File: src/rtl/riscv_ctrl_pkg.sv
// Shared types and constants for the multi-cycle RV32I R-type controller.
package riscv_ctrl_pkg;

  typedef enum logic [1:0] {
    S_IDLE   = 2'd0,
    S_DECODE = 2'd1,
    S_EXEC   = 2'd2,
    S_WB     = 2'd3
  } state_t;

  typedef struct packed {
    logic [6:0] funct7;
    logic [4:0] rs2;
    logic [4:0] rs1;
    logic [2:0] funct3;
    logic [4:0] rd;
    logic [6:0] opcode;
  } rtype_t;

  localparam logic [6:0] OPC_RTYPE = 7'b0110011;
  localparam logic [6:0] F7_BASE   = 7'b0000000;
  localparam logic [6:0] F7_ALT    = 7'b0100000;

  localparam logic [3:0] ALU_ADD  = 4'b0000;
  localparam logic [3:0] ALU_SUB  = 4'b0001;
  localparam logic [3:0] ALU_AND  = 4'b0010;
  localparam logic [3:0] ALU_OR   = 4'b0011;
  localparam logic [3:0] ALU_XOR  = 4'b0100;
  localparam logic [3:0] ALU_SRL  = 4'b0101;
  localparam logic [3:0] ALU_SRA  = 4'b0110;
  localparam logic [3:0] ALU_SLL  = 4'b0111;
  localparam logic [3:0] ALU_SLT  = 4'b1000;
  localparam logic [3:0] ALU_SLTU = 4'b1001;

endpackage

File: src/rtl/riscv_mc_ctrl_if.sv
// Instruction handshake plus register-file / ALU control bundle of the controller.
interface riscv_mc_ctrl_if #(parameter int CNT_W = 32) ();

  logic             instr_valid;
  logic [31:0]      instr;
  logic             halt;
  logic             instr_ready;
  logic [4:0]       rf_rs1;
  logic [4:0]       rf_rs2;
  logic [4:0]       rf_rd;
  logic             rf_we;
  logic [3:0]       alu_ctrl;
  logic             busy;
  logic             illegal;
  logic [CNT_W-1:0] retire_cnt;

  modport master (
    output instr_valid, instr, halt,
    input  instr_ready, rf_rs1, rf_rs2, rf_rd, rf_we, alu_ctrl, busy, illegal, retire_cnt
  );

  modport slave (
    input  instr_valid, instr, halt,
    output instr_ready, rf_rs1, rf_rs2, rf_rd, rf_we, alu_ctrl, busy, illegal, retire_cnt
  );

endinterface

File: src/rtl/riscv_rtype_decoder.sv
// Purely combinational funct7/funct3 -> ALU op decode; zero latency, no handshake.
module riscv_rtype_decoder
  import riscv_ctrl_pkg::*;
(
  input  logic [6:0] funct7,
  input  logic [2:0] funct3,
  output logic [3:0] alu_ctrl,
  output logic       legal
);

  always_comb begin
    alu_ctrl = ALU_ADD;
    legal    = 1'b0;
    if (funct7 == F7_BASE) begin
      legal = 1'b1;
      case (funct3)
        3'b000:  alu_ctrl = ALU_ADD;
        3'b001:  alu_ctrl = ALU_SLL;
        3'b010:  alu_ctrl = ALU_SLT;
        3'b011:  alu_ctrl = ALU_SLTU;
        3'b100:  alu_ctrl = ALU_XOR;
        3'b101:  alu_ctrl = ALU_SRL;
        3'b110:  alu_ctrl = ALU_OR;
        default: alu_ctrl = ALU_AND;
      endcase
    end else if (funct7 == F7_ALT) begin
      // Only SUB and SRA exist in the alternate encoding space
      if (funct3 == 3'b000) begin
        legal    = 1'b1;
        alu_ctrl = ALU_SUB;
      end else if (funct3 == 3'b101) begin
        legal    = 1'b1;
        alu_ctrl = ALU_SRA;
      end
    end
  end

endmodule

File: src/rtl/riscv_mc_ctrl.sv
// Multi-cycle R-type controller IDLE->DECODE->EXEC->WB: accept at N, rf_we at N+3, one instr per 4 cycles.
// Upstream is stalled (instr_ready low) whenever busy, in reset, or while halt is high.
module riscv_mc_ctrl
  import riscv_ctrl_pkg::*;
#(
  parameter int CNT_W = 32
) (
  input  logic           clk,
  input  logic           rst_n,
  riscv_mc_ctrl_if.slave bus
);

  state_t           state_q, state_d;
  rtype_t           ir_q;
  logic [3:0]       alu_q;
  logic             rf_we_q, rf_we_d;
  logic             illegal_q, illegal_d;
  logic             alu_ld;
  logic [CNT_W-1:0] cnt_q;
  logic [3:0]       dec_alu;
  logic             dec_legal;
  logic             legal;
  logic             accept;

  riscv_rtype_decoder u_dec (
    .funct7   (ir_q.funct7),
    .funct3   (ir_q.funct3),
    .alu_ctrl (dec_alu),
    .legal    (dec_legal)
  );

  assign legal  = dec_legal && (ir_q.opcode == OPC_RTYPE);
  assign accept = bus.instr_valid && bus.instr_ready;

  always_comb begin
    state_d   = state_q;
    rf_we_d   = 1'b0;
    illegal_d = 1'b0;
    alu_ld    = 1'b0;
    case (state_q)
      S_IDLE: begin
        if (accept) state_d = S_DECODE;
      end
      S_DECODE: begin
        if (legal) begin
          alu_ld  = 1'b1;
          state_d = S_EXEC;
        end else begin
          illegal_d = 1'b1;
          state_d   = S_IDLE;
        end
      end
      S_EXEC: begin
        // Writes to x0 are dropped but the instruction still retires
        rf_we_d = (ir_q.rd != 5'd0);
        state_d = S_WB;
      end
      default: state_d = S_IDLE;
    endcase
  end

  always_ff @(posedge clk) begin
    if (!rst_n) begin
      state_q   <= S_IDLE;
      ir_q      <= '0;
      alu_q     <= ALU_ADD;
      rf_we_q   <= 1'b0;
      illegal_q <= 1'b0;
      cnt_q     <= '0;
    end else begin
      state_q   <= state_d;
      rf_we_q   <= rf_we_d;
      illegal_q <= illegal_d;
      if (accept) ir_q <= bus.instr;
      if (alu_ld) alu_q <= dec_alu;
      if (state_q == S_WB) cnt_q <= cnt_q + CNT_W'(1);
    end
  end

  assign bus.instr_ready = rst_n && (state_q == S_IDLE) && !bus.halt;
  assign bus.busy        = (state_q != S_IDLE);
  assign bus.rf_rs1      = ir_q.rs1;
  assign bus.rf_rs2      = ir_q.rs2;
  assign bus.rf_rd       = ir_q.rd;
  assign bus.rf_we       = rf_we_q;
  assign bus.alu_ctrl    = alu_q;
  assign bus.illegal     = illegal_q;
  assign bus.retire_cnt  = cnt_q;

endmodule

File: src/flat_wrapper.sv
// flat-port wrapper written by rule: the top's interface ports become plain ports
module riscv_mc_ctrl_flat import riscv_ctrl_pkg::*;
#(
  parameter int CNT_W = 32
)
  (clk, rst_n, bus_instr_valid, bus_instr, bus_halt, bus_instr_ready, bus_rf_rs1, bus_rf_rs2, bus_rf_rd, bus_rf_we, bus_alu_ctrl, bus_busy, bus_illegal, bus_retire_cnt);
  riscv_mc_ctrl_if #(.CNT_W(CNT_W)) bus_i ();
  input  logic clk;
  input  logic rst_n;
  input wire logic [$bits(bus_i.instr_valid)-1:0] bus_instr_valid;
  input wire logic [$bits(bus_i.instr)-1:0] bus_instr;
  input wire logic [$bits(bus_i.halt)-1:0] bus_halt;
  output wire logic [$bits(bus_i.instr_ready)-1:0] bus_instr_ready;
  output wire logic [$bits(bus_i.rf_rs1)-1:0] bus_rf_rs1;
  output wire logic [$bits(bus_i.rf_rs2)-1:0] bus_rf_rs2;
  output wire logic [$bits(bus_i.rf_rd)-1:0] bus_rf_rd;
  output wire logic [$bits(bus_i.rf_we)-1:0] bus_rf_we;
  output wire logic [$bits(bus_i.alu_ctrl)-1:0] bus_alu_ctrl;
  output wire logic [$bits(bus_i.busy)-1:0] bus_busy;
  output wire logic [$bits(bus_i.illegal)-1:0] bus_illegal;
  output wire logic [$bits(bus_i.retire_cnt)-1:0] bus_retire_cnt;
  assign bus_i.instr_valid = bus_instr_valid;
  assign bus_i.instr = bus_instr;
  assign bus_i.halt = bus_halt;
  assign bus_instr_ready = bus_i.instr_ready;
  assign bus_rf_rs1 = bus_i.rf_rs1;
  assign bus_rf_rs2 = bus_i.rf_rs2;
  assign bus_rf_rd = bus_i.rf_rd;
  assign bus_rf_we = bus_i.rf_we;
  assign bus_alu_ctrl = bus_i.alu_ctrl;
  assign bus_busy = bus_i.busy;
  assign bus_illegal = bus_i.illegal;
  assign bus_retire_cnt = bus_i.retire_cnt;
  riscv_mc_ctrl #(.CNT_W(CNT_W)) u_core (.clk(clk), .rst_n(rst_n), .bus(bus_i));
endmodule
File: config.mk
export PLATFORM = asap7
export DESIGN_NAME = riscv_mc_ctrl_flat
export DESIGN_NICKNAME = d
export VERILOG_FILES = /design/src/rtl/riscv_ctrl_pkg.sv /design/src/rtl/riscv_mc_ctrl_if.sv /design/src/rtl/riscv_rtype_decoder.sv /design/src/rtl/riscv_mc_ctrl.sv /design/src/flat_wrapper.sv
export SDC_FILE = /design/constraint.sdc
export NUM_CORES = 1
export LEC_CHECK = 0
export BUFFER_PORTS_ARGS = -buffer_cell BUFx2_ASAP7_75t_R
export CAP_MARGIN = 20
export CORE_ASPECT_RATIO = 0.9
export CORE_UTILIZATION = 54
export CORNER = TC
export DETAILED_ROUTE_END_ITERATION = 6
export PLACE_DENSITY = 0.89
export SYNTH_ARGS = -nofsm -noshare
export SYNTH_HDL_FRONTEND = slang
export SYNTH_SLANG_ARGS = --single-unit
File: constraint.sdc
# times in ps, capacitances in fF
create_clock -name clk -period 320 [get_ports clk]
set_input_delay 32 -clock clk [delete_from_list [all_inputs] [get_ports clk]]
set_output_delay 32 -clock clk [all_outputs]
set_load 5 [all_outputs]
File: asap7_excerpts/config.mk
# Excerpt of asap7/config.mk
# A value set with ?= is a default, which the design's own settings replace.
export DONT_USE_CELLS          = *x1p*_ASAP7* *xp*_ASAP7*
export DONT_USE_CELLS          += SDF* ICG*
export IO_PLACER_H             ?= M4
export IO_PLACER_V             ?= M5
export MIN_ROUTING_LAYER       ?= M2
export MIN_CLK_ROUTING_LAYER   ?= M4
export MAX_ROUTING_LAYER       ?= M7
File: asap7_excerpts/tech.lef
# Excerpt of asap7/lef/asap7_tech_1x_201209.lef
LAYER M2
  TYPE ROUTING ;
  DIRECTION HORIZONTAL ;
  WIDTH 0.018 ;
  PITCH 0.045 0.036 ;
END M2
LAYER M3
  TYPE ROUTING ;
  DIRECTION VERTICAL ;
  PITCH 0.036 ;
  WIDTH 0.018 ;
END M3
LAYER M4
  TYPE ROUTING ;
  DIRECTION HORIZONTAL ;
  PITCH 0.048 ;
  WIDTH 0.024 ;
END M4
LAYER M5
  TYPE ROUTING ;
  DIRECTION VERTICAL ;
  PITCH 0.048 ;
  WIDTH 0.024 ;
END M5
LAYER M6
  TYPE ROUTING ;
  DIRECTION HORIZONTAL ;
  PITCH 0.064 ;
  WIDTH 0.032 ;
END M6
LAYER M7
  TYPE ROUTING ;
  DIRECTION VERTICAL ;
  PITCH 0.064 ;
  WIDTH 0.032 ;
  TYPE ROUTING ;
  DIRECTION VERTICAL ;
END M7
# Excerpt of asap7/lef/asap7sc7p5t_28_R_1x_220121a.lef
SITE asap7sc7p5t
  CLASS CORE ;
  SIZE 0.054 BY 0.270 ;
END asap7sc7p5t
File: asap7_excerpts/setRC.tcl
# Excerpt of asap7/setRC.tcl
# Resistance in kohm and capacitance in fF, per um of wire. Final timing uses extracted values instead.
set_layer_rc -layer M2 -resistance 4.62311E-02 -capacitance 1.84542E-01
set_layer_rc -layer M3 -resistance 3.63251E-02 -capacitance 1.53955E-01
set_layer_rc -layer M4 -resistance 2.03083E-02 -capacitance 1.89434E-01
set_layer_rc -layer M5 -resistance 1.93005E-02 -capacitance 1.71593E-01
set_layer_rc -layer M6 -resistance 1.18619E-02 -capacitance 1.76146E-01
set_layer_rc -layer M7 -resistance 1.25311E-02 -capacitance 1.47030E-01
set_wire_rc -signal -resistance 3.23151E-02 -capacitance 1.73323E-01
set_wire_rc -clock -resistance 5.13971E-02 -capacitance 1.44549E-01
File: asap7_excerpts/cells.lib
/* An excerpt, not the whole library; the values are those that the flow read. It holds, for a
   selection of cell families, the type with the most instances after synthesis (run 1). Some cells
   of the worst setup path after layout (run 1) are included. Delay tables are given for some arcs
   of that path. Further tables are examples, with their first few index points only. All files have
   the units and conditions of the first. Everything else is left out. */
/* asap7/lib/NLDM/asap7sc7p5t_INVBUF_RVT_TT_nldm_220122.lib.gz */
library (asap7sc7p5t_INVBUF_RVT_TT_nldm_211120) {
  delay_model : table_lookup;
  capacitive_load_unit (1,ff);
  leakage_power_unit : "1pW";
  time_unit : "1ps";
  voltage_unit : "1V";
  nom_temperature : 25;
  nom_voltage : 0.7;
  operating_conditions (PVT_0P7V_25C) {
    process : 1;
    temperature : 25;
    voltage : 0.7;
  }
  lu_table_template (delay_template_7x7_x1) {
    variable_1 : input_net_transition;
    variable_2 : total_output_net_capacitance;
  }
  cell (BUFx3_ASAP7_75t_R) {
    area : 0.08748;
    pin (Y) {
      direction : output;
      function : "A";
      timing () {
        related_pin : "A";
        timing_sense : positive_unate;
        timing_type : combinational;
        cell_fall (delay_template_7x7_x1) {
          index_1 ("5, 10, 20, 40, 80, 160, 320");
          index_2 ("1.44, 2.88, 5.76, 11.52, 23.04, 46.08, 92.16");
          values ( \
            "16.6395, 18.8667, 22.6254, 29.2754, 41.9648, 67.0208, 116.975", \
            "18.3329, 20.5664, 24.3236, 30.9962, 43.6936, 68.7655, 118.733", \
            "22.0225, 24.2364, 27.9728, 34.4761, 47.1618, 72.2073, 122.171", \
            "28.2286, 30.5576, 34.4179, 41.1153, 53.6814, 78.6843, 128.637", \
            "36.802, 39.3076, 43.3931, 50.3196, 63.009, 88.0221, 137.98", \
            "48.5232, 51.374, 55.7983, 62.9923, 75.8811, 100.929, 150.946", \
            "64.3952, 67.6884, 72.6856, 80.5673, 93.6845, 118.575, 168.232" \
          );
        }
      }
    }
    pin (A) {
      direction : input;
      capacitance : 0.62959;
    }
  }
  cell (INVx1_ASAP7_75t_R) {
    area : 0.04374;
    leakage_power () {
      value : 51.1588;
    }
    pin (Y) {
      direction : output;
      function : "!A";
    }
    pin (A) {
      direction : input;
      capacitance : 0.619928;
    }
  }
}
/* asap7/lib/NLDM/asap7sc7p5t_OA_RVT_TT_nldm_211120.lib.gz */
library (asap7sc7p5t_OA_RVT_TT_nldm_211120) {
  cell (OA211x2_ASAP7_75t_R) {
    area : 0.11664;
    leakage_power () {
      value : 158.446;
    }
    pin (Y) {
      direction : output;
      function : "(A1 * B * C) + (A2 * B * C)";
    }
    pin (A1) {
      direction : input;
      capacitance : 0.488092;
    }
    pin (A2) {
      direction : input;
      capacitance : 0.516908;
    }
    pin (B) {
      direction : input;
      capacitance : 0.393812;
    }
    pin (C) {
      direction : input;
      capacitance : 0.404454;
    }
  }
}
/* asap7/lib/NLDM/asap7sc7p5t_SEQ_RVT_TT_nldm_220123.lib */
library (asap7sc7p5t_SEQ_RVT_TT_nldm_220123) {
  lu_table_template (delay_template_7x7) {
    variable_1 : input_net_transition;
    variable_2 : total_output_net_capacitance;
  }
  power_lut_template (passive_power_template_7x1) {
    variable_1 : input_transition_time;
  }
  cell (DFFHQNx1_ASAP7_75t_R) {
    area : 0.2916;
    leakage_power () {
      value : 229.737;
    }
    pin (QN) {
      direction : output;
      function : "IQN";
      timing () {
        related_pin : "CLK";
        timing_sense : non_unate;
        timing_type : rising_edge;
        cell_fall (delay_template_7x7) {
          index_1 ("5, 10, 20, 40, 80, 160, 320");
          index_2 ("0.72, 1.44, 2.88, 5.76, 11.52, 23.04, 46.08");
          values ( \
            "45.3965, 50.6291, 58.9449, 71.3712, 92.0028, 130.155, 205.035", \
            "47.1353, 52.3665, 60.6831, 73.1098, 93.7363, 131.906, 206.78", \
            "50.4067, 55.6394, 63.9543, 76.3841, 97.0178, 135.181, 210.049", \
            "56.0443, 61.2689, 69.5821, 82.014, 102.663, 140.816, 215.688", \
            "63.7522, 69.0054, 77.3232, 89.7627, 110.403, 148.556, 223.446", \
            "74.2208, 79.4393, 87.7537, 100.194, 120.85, 159.017, 233.905", \
            "88.24, 93.4425, 101.744, 114.199, 134.848, 173.039, 247.907" \
          );
        }
      }
    }
    pin (CLK) {
      direction : input;
      capacitance : 0.474736;
      internal_power () {
        when : "(!D * !QN)";
        fall_power (passive_power_template_7x1) {
          index_1 ("5, 10");
          values ( \
            "0.573837, 0.570405" \
          );
        }
      }
    }
    pin (D) {
      direction : input;
      capacitance : 0.558822;
    }
    ff (IQN,IQNN) {
      clocked_on : "CLK";
      next_state : "!D";
    }
  }
}
/* asap7/lib/NLDM/asap7sc7p5t_SIMPLE_RVT_TT_nldm_211120.lib.gz */
library (asap7sc7p5t_SIMPLE_RVT_TT_nldm_211120) {
  lu_table_template (delay_template_7x7_x1) {
    variable_1 : input_net_transition;
    variable_2 : total_output_net_capacitance;
  }
  cell (OR4x2_ASAP7_75t_R) {
    area : 0.11664;
    pin (Y) {
      direction : output;
      function : "(A) + (B) + (C) + (D)";
      timing () {
        related_pin : "A";
        timing_sense : positive_unate;
        timing_type : combinational;
        cell_fall (delay_template_7x7_x1) {
          index_1 ("5, 10, 20, 40, 80, 160, 320");
          index_2 ("1.44, 2.88, 5.76, 11.52, 23.04, 46.08, 92.16");
          values ( \
            "40.6412, 45.3534, 52.7577, 64.7591, 85.4132, 123.81, 198.918", \
            "41.4652, 46.1792, 53.568, 65.5786, 86.2407, 124.598, 199.762", \
            "43.6677, 48.3726, 55.7825, 67.7893, 88.4482, 126.842, 201.977", \
            "49.2472, 53.9506, 61.3299, 73.3455, 94.0217, 132.388, 207.513", \
            "59.99, 64.7534, 72.1486, 84.2366, 104.947, 143.307, 218.463", \
            "75.6782, 80.4956, 88.0862, 100.413, 121.545, 160.346, 235.445", \
            "98.5438, 103.906, 111.966, 124.549, 145.677, 184.431, 260.203" \
          );
        }
      }
    }
    pin (A) {
      direction : input;
      capacitance : 0.594252;
    }
    pin (B) {
      direction : input;
      capacitance : 0.551577;
    }
    pin (C) {
      direction : input;
      capacitance : 0.548324;
    }
    pin (D) {
      direction : input;
      capacitance : 0.565738;
    }
  }
}
* Word level (Yosys, flattened, before mapping) *
Cells that the tools add are included.
Widths: inputs -> output; s select.

cells by class
  eq/ne operators = 12
  muxes and demuxes = 15
  add/sub/neg operators = 1
  reductions and logical operators = 12

operators with widths
  cell                   count
  $add 32x1->32 const B  1
  $pmux 4 s7             1
  $eq 7x6->1 const B     2
  $eq 3x3->1 const B     3
  $mux 3                 3
  $logic_not 7->1        1
  $mux 1                 7
  $eq 3x2->1 const B     2
  $pmux 2 s3             1
  $reduce_bool 5->1      1
  $eq 2x2->1 const B     2
  $logic_and 1x1->1      4
  $mux 2                 2
  $mux 4                 1
  $reduce_and 2->1       2
  $eq 3x1->1 const B     1
  $logic_not 3->1        1
  $eq 2x1->1 const B     1
  $logic_not 2->1        1
  $ne 2x1->1 const B     1
  $reduce_bool 2->1      1
  $logic_not 1->1        1

storage, ports and cells
  word-level logic and storage cells = 51
  register bits after elaboration = 72
  output and inout bits = 55
  input bits = 36

* Longest topological paths before layout *
Gate-level depths: netlist (run 1).

  word-level depth = 8
  mapped depth = 7
  depth with buffers taken out = 5

* By module *
A second synthesis (run 1) with hierarchy kept.

unflattened totals
  cells, all modules = 386
  area, all modules = 48.187 um2

modules (own cells, without submodules)
  module               area an instance (um2)  sequential area each (um2)  cells each  instances
  riscv_mc_ctrl        46.102                  20.995                      366         1
  riscv_rtype_decoder  2.085                   0.000                       20          1

* Worst setup path before layout (run 1) *
Ideal clock, no wire load.

  kind = reg2reg
  start point = reg u_core.state_q[0]
  end point = reg u_core.cnt_q[27] (netlist: u_core.bus.retire_cnt[27])
  path buffers = 2
  cell stages (with the launch flop) = 8
  arrival time = 279.7 ps
  clock period less this slack = 299.9 ps
  path slack = 20.1 ps
  setup time = 20.2 ps
  required time = 299.8 ps
  path through = DFFHQNx1 -> BUFx6f -> OR4x2 -> OR3x2 -> OR3x2 -> BUFx6f -> OAI21x1 -> AND3x2

between the ends
  word-level cells in the longest chain between the ends = 1

ends and longest elaborated chain
  element                 line                 source
  from (decl)             riscv_mc_ctrl.sv:13  state_t state_q, state_d;
  from (signal assigned)  riscv_mc_ctrl.sv:71  state_q <= state_d;
  $eq 2x2->1              riscv_mc_ctrl.sv:76  if (state_q == S_WB) cnt_q <= cnt_q + CNT_W'(1);
  to (signal assigned)    riscv_mc_ctrl.sv:76
  to (decl)               riscv_mc_ctrl.sv:19  logic [CNT_W-1:0] cnt_q;

Every way passes these cells.
A chain may end at the register's enable or synchronous reset.

* Worst setup path after layout (run 1) *
  start point = reg u_core.cnt_q[0] (netlist: u_core.bus.retire_cnt[0])
  end point = reg u_core.cnt_q[18] (netlist: u_core.bus.retire_cnt[18])

between the ends
  word-level cells in the longest chain between the ends = 1

ends and longest elaborated chain
  element        line
  $add 32x1->32  riscv_mc_ctrl.sv:76

Every way passes these cells.

* Use of the excerpt's cells after synthesis (run 1) *
cells by type
  library cell                   count  area (um2)
  DFFHQNx1                       72     20.995
  INVx1                          62     2.712
  OA211x2                        42     4.899
  OR4x2                          2      0.233
  BUFx3                          1      0.087
  types not in the excerpt (23)  202    18.998
  all cells                      381    47.924

* Cell delays on the worst setup path of the routed design (run 1) *
With extracted wires. A load is pins plus wire; the timer also models wire resistance, so a delay can differ from the table's value at that load.

launch
  kind = reg2reg
  launch clock arrival = 62.2 ps

arcs
  library cell  timing arc  edge in and out  input wire delay (ps)  input transition (ps)  fanout  output load (fF)  cell delay (ps)
  DFFHQNx1      CLK to QN   rise to fall     0.0                    34.0                   4       2.58              66.1
  OR4x2         A to Y      fall to fall     0.2                    33.4                   4       3.06              52.5
  OR3x2         A to Y      fall to fall     0.3                    23.4                   6       4.46              44.9
  OR3x1         B to Y      fall to fall     0.6                    26.2                   10      8.57              60.7
  BUFx3         A to Y      fall to fall     0.5                    67.5                   3       2.35              35.6
  AOI21x1       A2 to Y     fall to rise     0.1                    12.3                   1       0.85              12.7
  OA21x2        B to Y      rise to rise     0.1                    15.1                   1       0.71              22.2

at the end point
  arrival time = 358.8 ps
  required time = 375.3 ps
  path slack = 16.5 ps

==> results by group, run 1 <==
Run status
  • Outcome: finished, final reports clean

Timing
  • Period utilisation layout: 94.85%
  • Final Skew: between 5 and 6 ps
  • Unrepaired setup endpoints after global routing: false
  • Achievable Freq: 3.295 GHz
  • Final setup viols: 0
  • Minimum clock period: 303.5 ps
  • Worst-margin pin slew: about 93 ps
  • Pins Over Slew Limit: 0
  • Fin. Hold Viols: 0
  • Fin Setup TNS: 0 ps
  • Hold WS: 12.45 ps
  • Worst slew margin: about 71%

Synth
  • Sequential element share of the synthesized area: 43.81%
  • Top cell type by total area after synthesis: DFFHQNx1
  • Mapped cell area: 47.92 µm²
  • Share of synthesized registers carrying an async set or reset: 0%
  • Avg Cell Area, Syn: 0.1258 µm²
  • Main synth FF type: DFFHQNx1
  • Yosys warns: 1
  • Synth cell types: 28
  • Mapped Cells: roughly 380
  • Syn nets: 417
  • Share of the synthesized area in the top cell type: 43.81%
  • Seq cells post-synth: 72
  • Synth area leaders: DFFHQNx1, OA211x2, INVx1

Critical path
  • Critical Path AT: 359 ps
  • R2R cell count: 6
  • WP buf/inv: 1
  • Setup crit end kind: flop
  • CP Max Fanout: 10
  • CP top delay family: simple AND/OR/NAND/NOR gates
  • Worst path required time: 375 ps
  • Worst setup SP type: flop
  • Critical path class: reg2reg
  • Worst path cell trace: OR4x2, OR3x2, OR3x1, BUFx3, AOI21x1, OA21x2
  • Worst path depth: 6
  • CP max-delay cell: DFFHQNx1
  • Max incr delay on CP: 66 ps

Global route
  • Congestion Overflow GR: 0
  • M3 usage: 17.13%
  • Gr usage total: 9.018%
  • Global-route wire length before repair: about 1500 µm
  • GRT busiest layer: M2
  • Pin count of the biggest net entering global routing: 46
  • Vias in the first global route: 3624
  • GR Util M4: 3.775%
  • M2 usage: 19.31%

Routing
  • Final Routed Wirelength: about 940 µm
  • Vias per inst: 6.600
  • 1st-iter DRT viols: 75
  • DRC viols: 0
  • Total iterations of the first detailed-routing run: 4
  • Via count: 3749
  • Routed len/inst: 1.653 µm
  • Post-route antenna net violation count: 0

Finish
  • P&R area growth vs syn: 23.64%
  • Most common cell after layout, fill and taps aside: BUFx2
  • Fill cells: roughly 440
  • Antenna Cells: 0
  • Commonest non-fill, non-tap cells in the layout: BUFx2, DFFHQNx1, INVx1
  • Share of cells above drive strength 1: 46.03%
  • Fin nets: 535

Min path
  • Worst Hold Class: in2reg
  • Hold depth: 3

Die
  • Die ar.: about 130 µm²
  • Initial Utilization: 56.13%
  • Core area: 85.38 µm²
  • Ports: 91
  • Die Height: 10.94 µm
  • Site Rows: 32
  • Chip Width: 11.93 µm

CTS
  • Cts repair resizes: 0
  • Htree depth: 3
  • Clk slew on worst S/H paths: about 34 ps
  • Clock root cell: BUFx2
  • Post CTS Setup Buffer Count: 0
  • CTS Sinks: 72
  • Worst-case clock buffer depth: 2
  • Cts bufs inserted: 9
  • CTS tree: built
  • Clk Latency, worst-skew pair: ~64 ps

Job
  • # Max-Cap Violations: 0

Pwr
  • Worst vdd ir: around 2.6 mV
  • Static leakage: 58.40 nW
  • Power per cell area: about 8400 nW/µm²

Place
  • Post-DP HPWL: between 600 and 700 µm
  • Port bufs: 90
  • Routability congestion estimate: 0.5876
[metal layers]
metal  wire length [µm]  part of all wire [%]
M5                   63                   6.7
M2                  329                    35
M3                  443                    47
M6                    0                     0
M4                  103                    11
M7                    0                     0
[power breakdown]
part,total (mW),switching [mW],internal [mW]
Combinational,0.0606,0.0296,0.0309
Sequential,0.277,0.00407,0.273
Clock,0.161,0.0886,0.0727
Total,0.499,0.122,0.376
[flip-flops by register name, summed over array words and instances, names as in the netlist]
name                   flops
u_core.bus.retire_cnt     32
u_core.bus.rf_we           1
u_core.bus.illegal         1
u_core.state_q             2
u_core.bus.rf_rd           5
u_core.bus.rf_rs2          5
u_core.bus.rf_rs1          5
u_core.ir_q               17
u_core.bus.alu_ctrl        4
[final cells by class]
cell class,count,area [µm²],area share (%)
sequential,72,21.00,35.43
tap,64,1.866,3.150
timing repair buffer,145,10.95,18.48
clock buffer,15,1.443,2.436
multi-input combinational,209,21.21,35.80
clock inverter,1,0.07290,0.1230
inverter,62,2.712,4.577
[worst reg2reg max path, stage delays in order, from the launching register on]
cell	delay, ps
DFFHQNx1	66
OR4x2	53
OR3x2	45
OR3x1	61
BUFx3	36
AOI21x1	13
OA21x2	22
[path summary, 6_finish.rpt]
kind,startpoint,to,slack (ps)
max,u_core.bus.retire_cnt[0]$_SDFFE_PN0P_,u_core.bus.retire_cnt[18]$_SDFFE_PN0P_,16
min,bus_instr[20],u_core.bus.rf_rs2[0]$_SDFFE_PN0P_,12
max reg2reg,u_core.bus.retire_cnt[0]$_SDFFE_PN0P_,u_core.bus.retire_cnt[18]$_SDFFE_PN0P_,16
min reg2reg,u_core.bus.retire_cnt[28]$_SDFFE_PN0P_,u_core.bus.retire_cnt[28]$_SDFFE_PN0P_,58
[what timing repair did]
item	CTS	global route
hold endpoints to repair	36	0
setup endpoints to repair	0	0
hold buffers	33	0
[synth_stat cells (2+ instances only)]
library cell  count
OA211x2          42
OR3x1            18
AND2x2            5
OAI21x1          18
OA21x2            4
OR5x1             4
BUFx6f            3
INVx1            62
AND3x2            2
AND4x1            3
XNOR2x2           2
OR4x2             2
OR3x2             3
OR4x1             9
NAND2x1          29
BUFx2            34
AND3x1           20
AOI21x1           9
OR2x2             8
DFFHQNx1         72
AO21x1           25
[logic make-up (layout without fill, tap and decap cells)]
kind of cell,after synthesis,count (layout),synth area share (%)
simple gates,107,107,20.75
buf+inv,100,223,11.93
xor+xnor,3,3,1.034
fa+ha+maj,1,1,0.2738
flops,72,72,43.81
compound gates,98,98,22.21
[per-stage QoR]
stage | worst slack [ps] | total power, mW | instances | utilization, % | instance area, µm²
2_1_floorplan | 20.14 | 0.3324 | 381 | - | 47.92
3_3_place_gp | 22.24 | 0.3413 | 519 | 64.81 | 55.33
3_5_place_dp | 17.97 | 0.3421 | 519 | 64.81 | 55.33
4_1_cts | 17.53 | 0.4997 | 568 | 69.40 | 59.25
5_1_grt | 7.915 | 0.5103 | 568 | 69.40 | 59.25
6_report | 16.47 | 0.4986 | 568 | 69.40 | 59.25
(Power assumes the default switching activity.)
==> inputs of run 2 (changes only) <==
- CORE_UTILIZATION: 54 -> 49
- CTS_CLUSTER_DIAMETER: not set -> 5
- CTS_CLUSTER_SIZE: not set -> 40
- PLACE_DENSITY: 0.89 -> 0.86
- clock period: 320 -> 250 ps (I/O delays scaled with it)
==> run 2 against run 1 <==
The flow now finishes with violations (negative setup slack). Maximum frequency up 8.8%. Final cell count up 11%. Non-clock buffer count up 59. Clock power up 24%. Sequential power up 28%. Critical endpoint is now u_core.bus.retire_cnt[20]$_SDFFE_PN0P_. Power up 29%. Highest routed layer unchanged. Critical path type unchanged.
==> results by group, run 2 (synthesized netlist as in run 1, its figures left out) <==
Run status
  • Outcome: finished with violations
  • Failing checks: negative setup slack

Place
  • Post-DP HPWL: 709 µm
  • Post-DP Area: 57.72 µm²
  • Placed insts: 547
  • Port bufs: 90
  • Routability congestion estimate: 0.5550
  • Pre-CTS setup slack: -30.04 ps

Die
  • Site Rows: 34
  • Die Height: 11.38 µm
  • Die ar.: 141.4 µm²
  • Chip Width: approximately 12 µm
  • Ports: between 90 and 100
  • Initial Utilization: between 50 and 60%
  • Core area: between 90 and 100 µm²

Timing
  • Minimum clock period: 279.1 ps
  • Unrepaired setup endpoints after global routing: true
  • Achievable Freq: around 3.6 GHz
  • Fin. Hold Viols: 0
  • Fin Setup TNS: -517.0 ps
  • Worst-margin pin slew: 84.37 ps
  • Period utilisation layout: 111.6%
  • Pins Over Slew Limit: 0
  • Hold WS: 4.112 ps
  • Setup WS post-layout: -29.07 ps
  • Final setup viols: 25
  • Worst slew margin: 73.63%
  • Final Skew: around 6.7 ps

Routing
  • DRC viols: 0
  • Via count: ~4000
  • Routed len/inst: about 1.7 µm
  • Vias per inst: 6.438
  • Total iterations of the first detailed-routing run: 4
  • 1st-iter DRT viols: 101
  • Final Routed Wirelength: 1045 µm
  • Post-route antenna net violation count: 0

CTS
  • CTS tree: built
  • Htree depth: 3
  • CTS Sinks: 72
  • Clk Latency, worst-skew pair: 64 ps
  • Cts bufs inserted: 9
  • Clock root cell: BUFx2
  • Clk slew on worst S/H paths: between 30 and 40 ps
  • Worst-case clock buffer depth: 2

Pwr
  • Static leakage: 68.48 nW
  • Power per cell area: around 9900 nW/µm²
  • Worst vdd ir: 3.797 mV
  • Design Power: 642.9 µW

Min path
  • Worst Hold Path EP: u_core.bus.rf_rs2[1]$_SDFFE_PN0P_
  • Worst Hold Class: in2reg
  • Hold Crit Start: bus_instr[21]
  • Hold depth: 3

Critical path
  • CP Max Fanout: 6
  • R2r endpoint: u_core.bus.retire_cnt[20]$_SDFFE_PN0P_
  • Critical Path AT: 330 ps
  • R2R cell count: 6
  • Max incr delay on CP: between 60 and 70 ps
  • Top cell by count, worst path: OR3x1
  • CP top delay family: simple AND/OR/NAND/NOR gates
  • Worst path required time: about 300 ps
  • R2R Setup Slk: -29 ps
  • R2r startpoint: u_core.state_q[0]$_SDFFE_PN0P_
  • CP max-delay cell: DFFHQNx1
  • Critical path class: reg2reg
  • Worst path cell trace: OR4x2, OR3x2, OR3x1, BUFx6f, OR3x1, AOI21x1
  • WP buf/inv: 1
  • Worst setup SP type: flop
  • Setup crit end kind: flop

Finish
  • Antenna Cells: 0
  • Commonest non-fill, non-tap cells in the layout: BUFx2, DFFHQNx1, INVx1
  • Post-Layout Cell Count: 630
  • Fin nets: slightly below 600
  • Most common cell after layout, fill and taps aside: BUFx2
  • Share of cells above drive strength 1: 51.78%
  • Fin util: between 60% and 70%
  • P&R area growth vs syn: 34.87%
  • Fill cells: 445
  • Design Area, Final: 64.63 µm²
  • Number of flip-flops under the largest register name: 32

Global route
  • Vias in the first global route: 3715
  • Global-route wire length before repair: 1584 µm
  • Pin count of the biggest net entering global routing: 74
  • Gr usage total: roughly 8.6%
  • Congestion Overflow GR: 0

Job
  • # Max-Cap Violations: 0
run 2: cell count changes in the layout (fill, tap and decap cells not counted):
| cell | before | now |
|---|---|---|
| BUFx10 | 2 | 3 |
| BUFx3 | 21 | 50 |
| BUFx2 | 134 | 153 |
| BUFx4 | 0 | 1 |
| NAND2x1 | 29 | 28 |
| INVx5 | 0 | 1 |
| BUFx6f | 1 | 6 |
| NAND2x2 | 0 | 1 |
| INVx3 | 1 | 3 |
run 2: worst register-to-register path, stage by stage, from the launching register on:
cell and delay [ps]:
DFFHQNx1 64, OR4x2 50, OR3x2 38, OR3x1 40, BUFx6f 26, OR3x1 34
AOI21x1 14
run 2: area by class of cell:
class / instances / area, µm² / area share (%)
Tap cell: 68 / 1.983 / 3.068
Multi-Input combinational cell: 209 / 21.27 / 32.91
Sequential cell: 72 / 21.00 / 32.48
Timing Repair Buffer: 204 / 16.29 / 25.20
Inverter: 62 / 2.712 / 4.196
Clock inverter: 4 / 0.3208 / 0.4963
Clock buffer: 11 / 1.064 / 1.647
run 2: worst max path at each step:
stage                                               from                                     end  slack [ps]  cells after the start
after CTS                 u_core.state_q[0]$_SDFFE_PN0P_  u_core.bus.retire_cnt[17]$_SDFFE_PN0P_         -27                      6
after global routing      u_core.state_q[0]$_SDFFE_PN0P_  u_core.bus.retire_cnt[20]$_SDFFE_PN0P_         -36                      6
final                     u_core.state_q[0]$_SDFFE_PN0P_  u_core.bus.retire_cnt[20]$_SDFFE_PN0P_         -29                      6
after global placement    u_core.state_q[1]$_SDFFE_PN0P_  u_core.bus.retire_cnt[17]$_SDFFE_PN0P_         -26                      6
after floorplan           u_core.state_q[1]$_SDFFE_PN0P_  u_core.bus.retire_cnt[17]$_SDFFE_PN0P_         -48                      6
after detailed placement  u_core.state_q[1]$_SDFFE_PN0P_  u_core.bus.retire_cnt[17]$_SDFFE_PN0P_         -30                      6
run 2: report_power, final:
group          total (mW)  internal (mW)  switching [mW]
clock               0.199         0.0769           0.122
sequential          0.354          0.349         0.00502
combinational      0.0900         0.0480          0.0420
run 2: timing repair:
action                                 4_1_cts  5_1_grt
pin swaps                                    7        7
hold buffers                                33       21
setup endpoints to repair                   25       40
setup buffers                                4        7
endpoints found under the hold margin       33       21
gates cloned                                 1        2
resized for setup                            5        8
run 2: layer usage:
layer	vias to the layer above	global-route usage (%)	wire, µm
M7	-	0	0
M4	67	3.242	95
M2	2119	18.10	374
M3	242	17.37	516
M6	0	0	0
M1	1628	-	-
M5	0	3.325	58
==> inputs of run 3 (changes only) <==
- CORE_UTILIZATION: 49 -> 40
- PLACE_DENSITY: 0.86 -> 0.74
- SETUP_SLACK_MARGIN: not set -> 50.0
==> run 3 against run 2 <==
The flow still finishes with violations (negative setup slack). Count of clock-buffer cells in the layout is 4 higher. Maximum frequency grew 1.9%. Sequential power about the same. Critical path depth unchanged. Combinational power grew 8.1%. Final cell count up 6.0%. Setup slack improved by 5.3 ps. Global-route usage decreased by 0.56 points. Power rose by 7.7%. Critical path type unchanged.
==> results by group, run 3 (synthesized netlist as in run 1, its figures left out) <==
Run status
  • Outcome: finished with violations
  • Failing checks: negative setup slack

Global route
  • Global-route wire length before repair: about 1700 µm
  • Congestion Overflow GR: 0
  • Vias in the first global route: approximately 4000
  • Pin count of the biggest net entering global routing: between 40 and 50
  • Gr usage total: 8.048%

Die
  • Core area: 118.0 µm²
  • Site Rows: 38
  • Ports: 91
  • Chip Width: 13.54 µm
  • Initial Utilization: 40.61%
  • Die Height: 12.38 µm
  • Die ar.: 167.6 µm²

Timing
  • Worst slew margin: 65.84%
  • Unrepaired setup endpoints after global routing: true
  • Minimum clock period: 273.8 ps
  • Pins Over Slew Limit: 0
  • Fin Setup TNS: -381.7 ps
  • Final setup viols: 24
  • Fin. Hold Viols: 0
  • Worst-margin pin slew: about 110 ps
  • Period utilisation layout: 109.5%
  • Achievable Freq: 3.653 GHz
  • Final Skew: between 4 and 5 ps
  • Setup WS post-layout: -23.77 ps

Job
  • # Max-Cap Violations: 0

CTS
  • Htree depth: 3
  • Clk slew on worst S/H paths: roughly 23 ps
  • Cts bufs inserted: 9
  • CTS tree: built
  • Clk Latency, worst-skew pair: between 60 and 70 ps
  • CTS Sinks: 72
  • Worst-case clock buffer depth: 2
  • Clock root cell: BUFx4

Routing
  • Routed len/inst: between 1.5 and 2 µm
  • Final Routed Wirelength: 1117 µm
  • Vias per inst: 6.269
  • Via count: 4188
  • DRC viols: 0
  • Post-route antenna net violation count: 0
  • Total iterations of the first detailed-routing run: 4
  • 1st-iter DRT viols: 67

Critical path
  • Critical Path AT: 332 ps
  • Worst path required time: 308 ps
  • Critical path class: reg2reg
  • Crit path launch: u_core.state_q[0]$_SDFFE_PN0P_
  • R2r startpoint: u_core.state_q[0]$_SDFFE_PN0P_
  • Critical path endpoint: u_core.bus.retire_cnt[21]$_SDFFE_PN0P_
  • R2R Setup Slk: -24 ps
  • R2r endpoint: u_core.bus.retire_cnt[21]$_SDFFE_PN0P_
  • Setup crit end kind: flop
  • Worst setup SP type: flop
  • R2R cell count: 6
  • CP Max Fanout: 13

Pwr
  • Worst vdd ir: 3.106 mV
  • Static leakage: a little over 90 nW
  • Power per cell area: 9546 nW/µm²

Finish
  • Most common cell after layout, fill and taps aside: BUFx2
  • Reg area: 21.00 µm²
  • Share of cells above drive strength 1: 59.80%
  • Fin nets: 623
  • P&R area growth vs syn: 51.32%
  • Commonest non-fill, non-tap cells in the layout: BUFx2, BUFx3, DFFHQNx1
  • Multi-input logic area: 21.68 µm²
  • Fin util: between 60% and 70%
  • Number of flip-flops under the largest register name: 32
  • Antenna Cells: 0
  • Fill cells: 561

Place
  • Port bufs: 90
  • Routability congestion estimate: about 0.53
  • Post-DP HPWL: approximately 730 µm

Min path
  • Worst Hold Class: in2reg
==> run 3: cell types whose count changed in the layout (fill, tap and decap cells not counted) <==
cell,previous run,this run
BUFx2,153,94
BUFx6f,6,55
BUFx3,50,82
INVx1,62,36
INVx2,0,20
BUFx4,1,9
NAND2x1,28,21
NAND2x2,1,8
INVx3,3,6
BUFx12f,0,2
BUFx4f,2,4
BUFx10,3,2
INVx4,0,1
INVx5,1,0
==> run 3: what timing repair did <==
| item | CTS | global route |
|---|---|---|
| gates resized for setup | 136 | 33 |
| hold endpoints to repair | 32 | 0 |
| endpoints found under the setup margin | 95 | 101 |
| gates cloned | 7 | 1 |
| pin swaps | 25 | 38 |
| hold buffers | 32 | 0 |
| setup buffers | 33 | 24 |
==> run 3: worst max-delay path, stage by stage, from the launching register on <==
cell	delay, ps
DFFHQNx1	60
OR4x2	51
OR3x2	39
OR3x2	58
BUFx3	32
OAI21x1	14
AOI21x1	12
==> run 3: worst min-delay path by stage <==
stage	from	cells past startpoint	slack, ps	end
after global routing	bus_instr[29]	3	2	u_core.ir_q[29]$_SDFFE_PN0P_
after CTS	bus_instr[15]	3	6	u_core.bus.rf_rs1[0]$_SDFFE_PN0P_
after global placement	bus_instr[19]	2	60	u_core.bus.rf_rs1[4]$_SDFFE_PN0P_
final	bus_instr[23]	3	7	u_core.bus.rf_rs2[3]$_SDFFE_PN0P_
after floorplan	bus_instr[8]	1	44	u_core.bus.rf_rd[1]$_SDFFE_PN0P_
after detailed placement	bus_instr_valid	3	60	u_core.state_q[0]$_SDFFE_PN0P_
==> run 3: final cells by class <==
cell class              count  share of cell area (%)
repair buffers            233                   31.24
flip-flops and latches     72                   28.95
clock buffers              15                   2.352
multi-input cells         209                   29.90
inverters                  62                   4.403
clock inverters             1                  0.1005
well taps                  76                   3.056
==> run 3: through the flow <==
stage / std cells / power, mW / worst slack [ps] / hold slack, ps / area [µm²]
2_1_floorplan: 381 / 0.4276 / -48.11 / 44.14 / 48.45
3_3_place_gp: 555 / 0.4385 / -18.24 / 60.42 / 58.01
3_5_place_dp: 555 / 0.4393 / -23.07 / 59.53 / 58.01
4_1_cts: 643 / 0.6883 / -21.57 / 6.328 / 69.21
5_1_grt: 668 / 0.7097 / -28.01 / 2.366 / 72.52
6_report: 668 / 0.6923 / -23.77 / 6.912 / 72.52
==> run 3: where the power goes <==
group	internal, mW	switching, mW	total [mW]
Clock	0.122	0.118	0.240
Sequential	0.350	0.00505	0.355
Combinational	0.0534	0.0438	0.0973
==> run 3: layer usage <==
layer | vias up | track usage, % | wire length [µm]
M1 | 1686 | - | -
M2 | 2208 | 17.03 | 411
M3 | 228 | 15.75 | 548
M4 | 66 | 2.979 | 95
M5 | 0 | 3.832 | 61
M6 | 0 | 0 | 0
M7 | - | 0 | 0
